===== src/rtl/spi_result_tx.sv =====
// SPI target transmitter (mode 0): one-entry holding register feeding an
// MSB-first shift register clocked by synchronized host SCLK edges.
module spi_result_tx #(
    parameter logic [7:0] IDLE_BYTE   = 8'hFF,
    parameter int         SYNC_STAGES = 2
) (
    input  logic       clk,
    input  logic       rst,
    input  logic       SCLK,
    input  logic       spi_cs_n,
    output logic       CIPO,
    output logic       cipo_oe,
    input  logic [7:0] tx_data,
    input  logic       tx_load,
    output logic       tx_ready,
    output logic       byte_sent,
    output logic       tx_abort,
    output logic       underrun
);

    typedef enum logic [1:0] {IDLE, ARM, SHIFT} state_t;

    state_t                 state;
    logic [SYNC_STAGES-1:0] sclk_sync;
    logic [SYNC_STAGES-1:0] cs_sync;
    logic                   sclk_d;
    logic                   cs_d;
    logic [SYNC_STAGES:0]   vld_pipe;
    logic                   cs_qual;
    logic [7:0]             hold;
    logic                   hold_full;
    logic [7:0]             shift_reg;
    logic [2:0]             bit_cnt;
    logic                   byte_done;

    logic       sclk_s, cs_s;
    logic       sclk_rise, sclk_fall, cs_rise, cs_fall;
    logic       reload_evt, consume, load_acc;
    logic [7:0] reload_src;

    assign sclk_s    = sclk_sync[SYNC_STAGES-1];
    assign cs_s      = cs_sync[SYNC_STAGES-1];
    assign sclk_rise = sclk_s & ~sclk_d;
    assign sclk_fall = ~sclk_s & sclk_d;
    assign cs_rise   = cs_s & ~cs_d;
    // A falling cs_n only counts once cs_n has been seen high with a flushed
    // synchronizer, so a pin held low across reset never starts a transfer.
    assign cs_fall   = ~cs_s & cs_d & cs_qual;

    assign reload_evt = ((state == ARM) && !cs_rise) ||
                        ((state == SHIFT) && !cs_rise && sclk_fall &&
                         (bit_cnt == 3'd0) && byte_done);
    assign consume    = reload_evt & hold_full;
    assign load_acc   = tx_load & (~hold_full | consume);
    assign reload_src = hold_full ? hold : IDLE_BYTE;
    assign tx_ready   = ~hold_full;

    always_ff @(posedge clk) begin
        if (rst) begin
            state     <= IDLE;
            sclk_sync <= '0;
            cs_sync   <= '1;
            sclk_d    <= 1'b0;
            cs_d      <= 1'b1;
            vld_pipe  <= '0;
            cs_qual   <= 1'b0;
            hold      <= 8'h00;
            hold_full <= 1'b0;
            shift_reg <= 8'h00;
            bit_cnt   <= 3'd0;
            byte_done <= 1'b0;
            CIPO      <= 1'b0;
            cipo_oe   <= 1'b0;
            byte_sent <= 1'b0;
            tx_abort  <= 1'b0;
            underrun  <= 1'b0;
        end else begin
            sclk_sync <= {sclk_sync[SYNC_STAGES-2:0], SCLK};
            cs_sync   <= {cs_sync[SYNC_STAGES-2:0], spi_cs_n};
            sclk_d    <= sclk_s;
            cs_d      <= cs_s;
            vld_pipe  <= {vld_pipe[SYNC_STAGES-1:0], 1'b1};
            if (vld_pipe[SYNC_STAGES] && cs_s)
                cs_qual <= 1'b1;

            byte_sent <= 1'b0;
            tx_abort  <= 1'b0;

            if (load_acc) begin
                hold      <= tx_data;
                hold_full <= 1'b1;
            end else if (consume) begin
                hold_full <= 1'b0;
            end

            // Substitution wins over a same-cycle load: that load is for the next byte.
            if (reload_evt && !hold_full)
                underrun <= 1'b1;
            else if (load_acc)
                underrun <= 1'b0;

            case (state)
                IDLE: begin
                    CIPO    <= 1'b0;
                    cipo_oe <= 1'b0;
                    if (cs_fall) begin
                        state   <= ARM;
                        cipo_oe <= 1'b1;
                    end
                end
                ARM: begin
                    if (cs_rise) begin
                        state   <= IDLE;
                        CIPO    <= 1'b0;
                        cipo_oe <= 1'b0;
                    end else begin
                        shift_reg <= reload_src;
                        CIPO      <= reload_src[7];
                        bit_cnt   <= 3'd0;
                        byte_done <= 1'b0;
                        state     <= SHIFT;
                    end
                end
                SHIFT: begin
                    if (cs_rise) begin
                        state     <= IDLE;
                        CIPO      <= 1'b0;
                        cipo_oe   <= 1'b0;
                        tx_abort  <= (bit_cnt != 3'd0);
                        bit_cnt   <= 3'd0;
                        byte_done <= 1'b0;
                    end else if (sclk_rise) begin
                        bit_cnt <= bit_cnt + 3'd1;
                        if (bit_cnt == 3'd7) begin
                            byte_sent <= 1'b1;
                            byte_done <= 1'b1;
                        end
                    end else if (sclk_fall) begin
                        if (bit_cnt != 3'd0) begin
                            shift_reg <= {shift_reg[6:0], 1'b0};
                            CIPO      <= shift_reg[6];
                        end else if (byte_done) begin
                            shift_reg <= reload_src;
                            CIPO      <= reload_src[7];
                            byte_done <= 1'b0;
                        end
                    end
                end
                default: state <= IDLE;
            endcase
        end
    end

endmodule


===== config.mk =====
export PLATFORM = ihp-sg13g2
export DESIGN_NAME = spi_result_tx
export DESIGN_NICKNAME = d
export VERILOG_FILES = /design/src/rtl/spi_result_tx.sv
export SDC_FILE = /design/constraint.sdc
export NUM_CORES = 1
export LEC_CHECK = 0
export BUFFER_PORTS_ARGS = -buffer_cell sg13g2_buf_2
export CAP_MARGIN = 20
export CORE_UTILIZATION = 50
export CTS_CLUSTER_DIAMETER = 40
export DETAILED_ROUTE_END_ITERATION = 8
export GPL_ROUTABILITY_DRIVEN = 0
export PLACE_DENSITY_LB_ADDON = 0.25
export SYNTH_ARGS = -nofsm -noshare
export SYNTH_HDL_FRONTEND = slang
export SYNTH_SLANG_ARGS = --single-unit

===== constraint.sdc =====
create_clock -name clk -period 1.7 [get_ports clk]
set_clock_uncertainty 0.1 [all_clocks]
set_input_delay 0.255 -clock clk [delete_from_list [all_inputs] [get_ports clk]]
set_output_delay 0.255 -clock clk [all_outputs]
set_load 0.02 [all_outputs]

# Word-level counts from Yosys, hierarchy flattened
# Index checks and enable logic that the tools add are counted.
[totals]
regBits = 37
latchBits = 0
mem_bits_rw = 0
mem_bits_ro = 0
inputBits = 13
out_inout_bits = 6
wordCells = 119
mem_count = 0
[classes]
add_sub_neg = 1
n_mul = 0
div = 0
order_cmp = 0
n_eq_ne = 18
shifts = 0
n_mux = 39
n_bitwise = 16
reduce_logical = 27
[op_table]
columns = ["operator", "n"]
rows = [
  ["two-way mux 7 bit", 6],
  ["two-way mux 1 bit", 20],
  ["case mux 7 bit (2 select lines)", 1],
  ["inequality test 2 bit, second input constant", 6],
  ["two-way mux 3 bit", 3],
  ["inequality test 3 bit, second input constant", 3],
  ["two-way mux 8 bit", 1],
  ["inequality test 4 x 3 -> 1 bit, second input constant", 2],
  ["inequality test 4 bit, second input constant", 2],
  ["NOT 1 bit", 8],
  ["nonzero test 2 bit", 4],
  ["AND 1 bit", 7],
  ["logical AND 1 bit", 7],
  ["two-way mux 2 bit", 3],
  ["case mux 2 bit (3 select lines)", 1],
  ["case mux 3 bit (2 select lines)", 1],
  ["AND reduction 6 bit", 1],
  ["nonzero test 3 bit", 2],
  ["AND reduction 5 bit", 1],
  ["case mux 1 bit (2 select lines)", 2],
  ["AND reduction 2 bit", 2],
  ["AND reduction 4 bit", 1],
  ["OR reduction 4 bit", 1],
  ["adder 3 x 1 -> 3 bit, second input constant", 1],
  ["other kinds (14)", 15],
]

# Longest topological paths before layout
# Gate-level depths: netlist (run 1).
[logic_depth]
ltp_word = 13
mapped_depth = 7
depth_no_buf = 5

# Least setup slack after synthesis (run 1)
# Ideal clock, no wire load.
[synth_path]
kind = "reg2reg"
from = "reg bit_cnt[0]"
to = "reg hold[0]"
setup_time_ns = 0.117
t_arrival_ns = 0.954
t_required_ns = 1.483
slack_ns = 0.529
path_stages_with_launch = 8
path_buffers = 2
period_less_slack_ns = 1.171
path_cell_list = "dfrbpq_1 > or3_1 > buf_8 > nor2_2 > a221oi_1 > buf_4 > mux2_1 > and2_1"
[synth_between]
elab_chain_len = 7
[synth_rtl]
columns = ["element", "line_no", "rtl"]
rows = [
  ["start, declared", "33", "logic [2:0] bit_cnt;"],
  ["start signal, assigned", "133", "bit_cnt <= bit_cnt + 3'd1;"],
  ["zero test 3 bit", "52", "(bit_cnt == 3'd0) && byte_done);"],
  ["logical AND 1 bit", "51", "((state == SHIFT) && !cs_rise && sclk_fall &&"],
  ["logical AND 1 bit", "52", ""],
  ["logical OR 1 bit", "50", "assign reload_evt = ((state == ARM) && !cs_rise) ||"],
  ["AND 1 bit", "53", "assign consume = reload_evt & hold_full;"],
  ["bitwise OR 1 bit", "54", "assign load_acc = tx_load & (~hold_full | consume);"],
  ["AND 1 bit", "54", ""],
  ["end signal, assigned", "90", "hold <= tx_data;"],
  ["end, declared", "30", "logic [7:0] hold;"],
]
# No other way between the ends.
# A chain may end at the register's enable or synchronous reset.

# Worst setup path in the final report (run 1)
[layout_path]
from = "reg cs_sync[1]"
to = "reg hold[0]"
[layout_between]
elab_chain_len = 10
elab_cells_between_ends = 11
cone_classes = "bitwise (4); reduce/logical (7)"
[layout_rtl]
columns = ["element", "line_no", "rtl"]
rows = [
  ["start, declared", "25", "logic [SYNC_STAGES-1:0] cs_sync;"],
  ["start signal, assigned", "79", "cs_sync <= {cs_sync[SYNC_STAGES-2:0], spi_cs_n};"],
  ["AND 1 bit (*)", "45", "assign cs_rise = cs_s & ~cs_d;"],
  ["zero test 1 bit (*)", "50, 51", ""],
  ["logical AND 1 bit (3 in a row)", "51", ""],
  ["logical AND 1 bit", "52", ""],
  ["logical OR 1 bit (*)", "50", ""],
  ["AND 1 bit (*)", "53", ""],
  ["bitwise OR 1 bit (*)", "54", ""],
  ["AND 1 bit (*)", "54", ""],
]
# Mark *: on every way between the ends. The rest lies on a longest branch, timed or not.

==> results of run 1 <==
cell usage in the layout (no fill, tap or decap), drive strengths merged:
master | synthesis | routed
a21o | 1 | 1
nor2 | 21 | 21
mux2 | 8 | 8
or3 | 2 | 2
nand2b | 14 | 14
tiehi | 1 | 37
nor3 | 5 | 5
a21oi | 19 | 19
a22oi | 7 | 7
nor2b | 7 | 7
nor4 | 3 | 3
or4 | 1 | 1
and2 | 9 | 9
o21ai | 7 | 7
nand2 | 16 | 16
or2 | 5 | 5
dfrbpq | 37 | 37
inv | 5 | 8
a221oi | 1 | 1
nand3 | 4 | 4
nand4 | 1 | 1
buf | 8 | 36
path summary, 6_finish.rpt:
path	startpoint	end	slack, ns	cells after the start
max reg2reg	cs_sync[1]	hold[0]	0.31	6
min	SCLK	sclk_sync[0]	0.09	2
min reg2reg	vld_pipe[1]	vld_pipe[2]	0.16	1
max	cs_sync[1]	hold[0]	0.31	6
area by class of cell:
cell class                 instances  area, um^2  area share
sequential                        37        1810       0.485
multi-input combinational        131        1250       0.334
tie                               37         269      0.0719
timing repair buffer              27         229      0.0612
clock buffer                       9         131      0.0350
inverter                           5        29.0     0.00777
clock inverter                     3        16.3     0.00437
stage by stage:
step	area, um^2	hold slack, ns
after floorplan	3440	0.146
after global placement	3590	0.150
after detailed placement	3590	0.154
after CTS	3730	0.0781
after global routing	3730	0.0698
final	3730	0.0885
critical path, cell delays in order (launching register included):
cell and delay (ns):
dfrbpq_1 0.20, nor2b_2 0.18, nor4_1 0.08, a221oi_1 0.17
buf_1 0.26, mux2_1 0.22, and2_1 0.07
cells by family after synthesis:
group / synth area share
other: 0.00228
AOI/OAI and AO/OA: 0.108
buffers and inverters: 0.0354
and+or+nand+nor: 0.238
muxes: 0.0456
DFF: 0.570
power groups by stage:
stage                     logic, uW  clock network [uW]  registers (uW)
final                          80.0                 390            1200
after global routing           90.2                 438            1200
after CTS                      79.3                 399            1200
after detailed placement       79.0                   0            1220
after global placement         78.3                   0            1220
after floorplan                59.9                   0            1210
layer usage:
metal / wire (um) / share of wire
Metal4: 223 / 0.049
Metal5: 0 / 0
Metal3: 1990 / 0.44
Metal2: 2310 / 0.51
==> out/metrics.yaml, run 1 <==
status: "finished clean"
io_pins: 19
yosysSeqAreaShare: 0.570
wl_per_cell_um: 18.2
cts_inserted_buffers: 9
grt_pass1_vias: 1330
critPathKind: "flop to flop"
syn_area_um2: 3180
diodes: 0
setup_viol: 0
use_metal2: 0.142
nNetsFinal: 261
synth.most_common_cell: "dfrbpq_1"
dp_worst_setup_slack_ns: 0.323
crit_arrival_ns: 1.40
maxSlewHeadroom: 0.906
cp-start-kind: "flop"
dp.cells: 237
die_x_um: 115
grt_pass1_wl_um: 7640
busiest_layer: "Metal2"
p_leak_uw: 0.156
syn-instance-count: 182
clock_power_share: 0.233
vias: 1332
insertion_delay_ns: 0.22
core-area_um2: 5990
die_area_um2: 13200
post-cts-setup-buffer-count: 0
ys_types: 29
cap_violations: 0
ys_warn_count: 1
dp_hpwl_um: 3470
grtUsageTotal: 0.0546
synth_area_per_cell_um2: 17.5
finalSetupTns_ns: 0
rows: 20
largest_register_ffs: 8
routed_wl_um: 4530
firstDrtPassIters: 4
combPwrFrac: 0.048
hold_viol: 0
synth_top_cell_by_area: "dfrbpq_1"
tightest_slew_ns: 0.236
synth-seq-cells: 37
net-switching-power_uw: 240
synthFlopType: "dfrbpq_1"
viasPerCell: 5.35
drt_iter0_markers: 132
finalCritPeriodShare: 0.818
endpoint_kind: "flop"
syn_to_final_growth_pct: 17.4
io_buffers: 18
cp_max_fo: 8
drc: 0
slew_violations: 0
min_path_type: "input port to flop"
clk_pin_slew_worst_paths_ns: 0.04
switching_share: 0.143
ir_drop_mv: 2.05
power_uw: 1670
synth.area.top_cells: "dfrbpq_1 (57%), a21oi_1 (5.1%), mux2_1 (4.6%), nor2_1 (4.6%), nand2b_1 (4.0%)"
ant_nets: 0
fp.dieH_um: 115
synth_top_cell_area_share: 0.570
fin_util: 0.624
initial_core_util: 0.531
finalCriticalPeriod_ns: 1.39
grtUsagemetal3: 0.0833
cts_tree: "built"
cts_resized: 0
htreeDepth: 3
required_ns: 1.71
final_cells: 249
overflow: 0
drv_fanout: 0
cts.sinks: 37
cts_root_buffer: "buf_4"
p_int_uw: 1430
ctsHoldBuffers: 0
rsz0062_at_grt: "false"
powerDensity_nw_per_um2: 448
antenna_found_initial: 0
timing.final.ws_setup_ns: 0.309
clock_path_buffers: 2
ys_top_cells_by_count: "dfrbpq_1 (37), nor2_1 (20), a21oi_1 (18)"
fmax_ghz: 0.719
tap_cells: 0
seqPwrFrac: 0.719
n_fill_cell: 316
metal4_usage: 0
grt_max_degree: 9
layout-drive-gt1-share: 0.124
Note: power is estimated with default switching activity, not from simulation.
==> run 2, diff against run 1 <==
--- a/config.mk
+++ b/config.mk
@@ -5,6 +5,7 @@
 export SDC_FILE = /design/constraint.sdc
 export NUM_CORES = 1
 export LEC_CHECK = 0
+export ABC_AREA = 1
 export BUFFER_PORTS_ARGS = -buffer_cell sg13g2_buf_2
 export CAP_MARGIN = 20
 export CORE_UTILIZATION = 50
==> constraint.sdc (replaced) <==
create_clock -name clk -period 1.2 [get_ports clk]
set_clock_uncertainty 0.1 [all_clocks]
set_input_delay 0.18 -clock clk [delete_from_list [all_inputs] [get_ports clk]]
set_output_delay 0.18 -clock clk [all_outputs]
set_load 0.02 [all_outputs]
==> run 2 against run 1 <==
  * Via count rose by 11%
  * Power rose by 45%
  * Count of clock-buffer cells in the layout unchanged
  * Die area increased by 3.1%
  * Hold slack got worse by 0.067 ns
  * Utilization rose by 0.67 points
  * Cell count grew 19%
  * Sequential share of layout area down 3.8 points
  * Largest cell class unchanged
==> out/metrics.yaml, run 2 <==
status: "finished clean"
io_pins: 19
drv_fanout: 0
htreeDepth: 3
crit_chain: "buf_1 -> nor3_1 -> nor2_1 -> nor2_2 -> buf_8 -> o21ai_1 -> a21oi_1"
synth.most_common_cell: "dfrbpq_1"
cts_root_buffer: "buf_4"
path_depth: 7
routed_wl_um: 5000
ys_top_cells_by_count: "dfrbpq_1 (37), a21oi_1 (28), inv_1 (24), nand2_1 (24), nor2_1 (23)"
p_int_uw: 2050
grt_pass1_vias: 1525
wl_per_cell_um: 16.9
initial_core_util: 0.516
finalCriticalPeriod_ns: 1.14
die_area_um2: 13600
synthFlopType: "dfrbpq_1"
critPathLaunch: "state[1]"
fmax_ghz: 0.874
tap_cells: 0
ys_warn_count: 1
overflow: 0
clock_power_share: 0.227
hold_depth: 2
rsz0062_at_grt: "true"
critPathKind: "flop to flop"
firstDrtPassIters: 4
synth.area.top_cells: "dfrbpq_1 (55%), a21oi_1 (7.6%), nand2_1 (5.2%), nor2_1 (5.0%), nor2_2 (4.3%)"
mostFrequentLayoutCells: "tiehi (37), dfrbpq_1 (34), a21oi_1 (27)"
drc: 0
n_fill_cell: 357
syn_area_um2: 3320
worst-path-buf-inv: 2
ant_nets: 0
powerDensity_nw_per_um2: 596
combPwrFrac: 0.062
finalCritPeriodShare: 0.954
power_uw: 2420
insertion_delay_ns: 0.22
reg2regPathDepth: 7
finalSetupTns_ns: 0
grt_pass1_wl_um: 8270
vias: 1484
switching_share: 0.152
cp-start-kind: "flop"
grt_max_degree: 9
final_common_cell: "tiehi"
cts.sinks: 37
r2r_slack_ns: 0.06
ir_drop_mv: 11.2
cts_tree: "built"
syn-instance-count: 212
net-switching-power_uw: 368
r2r-start: "state[1]"
dp_hpwl_um: 3750
maxSlewHeadroom: 0.933
cp-endpoint: "shift_reg[4]"
antenna_found_initial: 0
required_ns: 1.19
core-area_um2: 6440
seqPwrFrac: 0.710
cpPeakStageDelay_ns: 0.21
cts_inserted_buffers: 9
cap_violations: 0
io_buffers: 18
r2r_end: "shift_reg[4]"
yosysSeqAreaShare: 0.546
cp_top_family: "simple AND/OR/NAND/NOR gates"
hold_viol: 0
synth_area_per_cell_um2: 15.7
multi_input_area_um2: 1230
tightest_slew_ns: 0.169
fin_util: 0.630
synth-seq-cells: 37
ys_types: 23
rows: 21
diodes: 0
fp.dieH_um: 117
crit_arrival_ns: 1.14
cpMaxStageDelayCell: "dfrbpq_2"
synth_top_cell_area_share: 0.546
cp_max_fo: 8
drt_iter0_markers: 91
min_path_type: "input port to flop"
clock_path_buffers: 2
clk_pin_slew_worst_paths_ns: 0.04
p_leak_uw: 0.164
viasPerCell: 5.01
endpoint_kind: "flop"
largest_register_ffs: 8
layout-drive-gt1-share: 0.199
slew_violations: 0
setup_viol: 0
regArea_um2: 1820
die_x_um: 117
syn_to_final_growth_pct: 22.2
synth_top_cell_by_area: "dfrbpq_1"
grtUsageTotal: 0.0544
nNetsFinal: 308
hold_slack_ns: 0.0218
-- run 2: per-stage QoR --
step	cells	instance area [um^2]	worst slack, ns
after detailed placement	275	3790	0.0138
final	296	4060	0.0556
after floorplan	248	3580	0.116
after CTS	288	3950	0.00327
after global placement	275	3790	0.0137
after global routing	296	4060	-0.0551
-- run 2: cell families after synthesis --
family,share of synthesized area
flip-flops,0.546
AND/OR/NAND/NOR,0.251
buffers and inverters,0.0863
AO/OA/AOI/OAI,0.115
other,0.00218
-- run 2: what timing repair did --
item                                   CTS  global route
endpoints found under the hold margin    1             0
setup endpoints to repair                0            20
gates resized for setup                  0            11
setup buffers                            0             8
hold buffers                             1             0
-- run 2: power groups by stage --
stage	Sequential [uW]	Combinational, uW	Clock [uW]
finish	1720	151	550
global placement	1740	140	0
floorplan	1730	110	0
CTS	1720	145	572
detailed placement	1740	142	0
global route	1720	172	619
-- run 2: cell type report --
class,count,area share
clock buffer,9,0.0322
sequential,37,0.448
tie,37,0.0662
timing repair buffer,45,0.105
inverter,27,0.0407
multi-input combinational,138,0.304
clock inverter,3,0.00402
-- run 2: worst min path at each step --
| stage | startpoint | to |
|---|---|---|
| floorplan | sclk_sync[0] | sclk_sync[1] |
| global placement | vld_pipe[1] | vld_pipe[2] |
| detailed placement | vld_pipe[1] | vld_pipe[2] |
| CTS | spi_cs_n | cs_sync[0] |
| global route | spi_cs_n | cs_sync[0] |
| finish | spi_cs_n | cs_sync[0] |
-- run 2: layer usage --
metal,GRT usage,wire (um)
Metal2,0.134,2530
Metal5,0,0
Metal3,0.0894,2320
Metal4,0,147
-- run 2: worst register-to-register path, stage delays in order, from the launching register on --
cell and delay [ns]:
dfrbpq_2 0.21, buf_1 0.07, nor3_1 0.17, nor2_1 0.09, nor2_2 0.13, buf_8 0.12, o21ai_1 0.06, a21oi_1 0.07
==> run 3, diff against run 2 <==
--- a/config.mk
+++ b/config.mk
@@ -5,7 +5,6 @@
 export SDC_FILE = /design/constraint.sdc
 export NUM_CORES = 1
 export LEC_CHECK = 0
-export ABC_AREA = 1
 export BUFFER_PORTS_ARGS = -buffer_cell sg13g2_buf_2
 export CAP_MARGIN = 20
 export CORE_UTILIZATION = 50
==> run 3 against run 2 <==
  * Die area is 3.0% lower
  * Power is 1.4% lower
  * Flip-flop and latch count stayed put
  * Via count is 5.2% lower
  * Sequential power hardly changed
  * Routed wire length is 1.6% higher
  * Global-route usage is 0.45 points higher
  * Critical path type unchanged
  * Critical endpoint is now hold[0]
==> out/metrics.yaml, run 3 (synthesis gave the netlist of run 1 again) <==
status: "finished clean"
htreeDepth: 3
n_fill_cell: 329
insertion_delay_ns: 0.22
dp_hpwl_um: 3860
vias: 1407
clk_pin_slew_worst_paths_ns: 0.04
routed_wl_um: 5080
finalCriticalPeriod_ns: 1.18
regArea_um2: 1820
io_pins: 19
reg2regPathDepth: 6
p_leak_uw: 0.135
syn_to_final_growth_pct: 26.4
wl_per_cell_um: 18.8
critPathKind: "flop to flop"
min_path_type: "input port to flop"
firstDrtPassIters: 4
rsz0062_at_grt: "true"
place_area_um2: 3750
combPwrFrac: 0.053
antenna_found_initial: 0
ant_nets: 0
diodes: 0
multi_input_area_um2: 1320
tightest_slew_ns: 0.202
largest_register_ffs: 8
core-area_um2: 5990
fp.dieH_um: 115
cts.sinks: 37
cts_root_buffer: "buf_4"
seqPwrFrac: 0.715
cp-start-kind: "flop"
grtUsageTotal: 0.0589
die_area_um2: 13200
io_buffers: 18
nNetsFinal: 283
layout-drive-gt1-share: 0.188
cts_tree: "built"
viasPerCell: 5.19
tap_cells: 0
drc: 0
grt_max_degree: 9
grt_pass1_vias: 1426
powerDensity_nw_per_um2: 593
setup_viol: 0
hold_depth: 2
power_uw: 2380
finalSetupTns_ns: 0
grt_pass1_wl_um: 8240
cap_violations: 0
switching_share: 0.144
overflow: 0
drt_iter0_markers: 138
hold_viol: 0
clock_power_share: 0.231
drv_fanout: 0
finalCritPeriodShare: 0.986
cts_inserted_buffers: 9
hold_slack_ns: 0.0320
postLayoutCellArea_um2: 4020
p_int_uw: 2040
net-switching-power_uw: 344
maxSlewHeadroom: 0.920
slew_violations: 0
crit_arrival_ns: 1.20
initial_core_util: 0.531
mostFrequentLayoutCells: "tiehi (37), dfrbpq_1 (35), buf_1 (22)"
cp_max_fo: 8
fmax_ghz: 0.845
final_common_cell: "tiehi"
endpoint_kind: "flop"
die_x_um: 115
required_ns: 1.21
clock_path_buffers: 2
rows: 20
ir_drop_mv: 3.74
run 3: area by class of cell:
cell class / instances / area share
repair buffers: 49 / 0.110
flip-flops and latches: 37 / 0.452
inverters: 5 / 0.00722
multi-input cells: 131 / 0.328
clock inverters: 3 / 0.00406
clock buffers: 9 / 0.0325
tie cells: 37 / 0.0668
run 3: through the flow:
step | cells | setup WS, ns | utilization
after CTS | 269 | 0.00230 | 0.654
after global placement | 256 | 0.0232 | 0.626
after global routing | 271 | -0.0428 | 0.671
after floorplan | 218 | 0.0287 | -
after detailed placement | 256 | 0.00770 | 0.626
final | 271 | 0.0166 | 0.671
run 3: path summary, 6_finish.rpt:
kind	startpoint	endpoint	slack (ns)
worst min register to register	vld_pipe[1]	vld_pipe[2]	0.16
worst min-delay path	rst	vld_pipe[2]	0.03
worst max register to register	cs_sync[1]	hold[0]	0.02
worst max-delay path	cs_sync[1]	hold[0]	0.02
run 3: layer usage:
metal | vias up | global-route usage | wire (um)
Metal4 | 0 | 0 | 112
Metal3 | 23 | 0.0929 | 2150
Metal1 | 786 | - | -
Metal5 | - | 0 | 0
Metal2 | 598 | 0.149 | 2820
run 3: timing repair:
item / in CTS / in global routing
pin swaps: 0 / 5
gates resized for setup: 1 / 15
endpoints found under the setup margin: 5 / 19
hold buffers: 1 / 1
endpoints found under the hold margin: 1 / 1
setup buffers: 0 / 1
cloned: 0 / 0
run 3: power groups by stage:
stage	Sequential [uW]	Clock, uW	Combinational, uW
2_1_floorplan	1720	0	84.8
3_3_place_gp	1720	0	117
3_5_place_dp	1720	0	119
4_1_cts	1700	569	121
5_1_grt	1710	614	142
6_report	1700	552	127
run 3: worst max-delay path, cell delays in order, from the launching register on:
cell and delay (ns):
dfrbpq_1 0.19, nor2b_2 0.14, nor4_2 0.05, a221oi_1 0.16, buf_4 0.19, mux2_1 0.17, and2_1 0.07
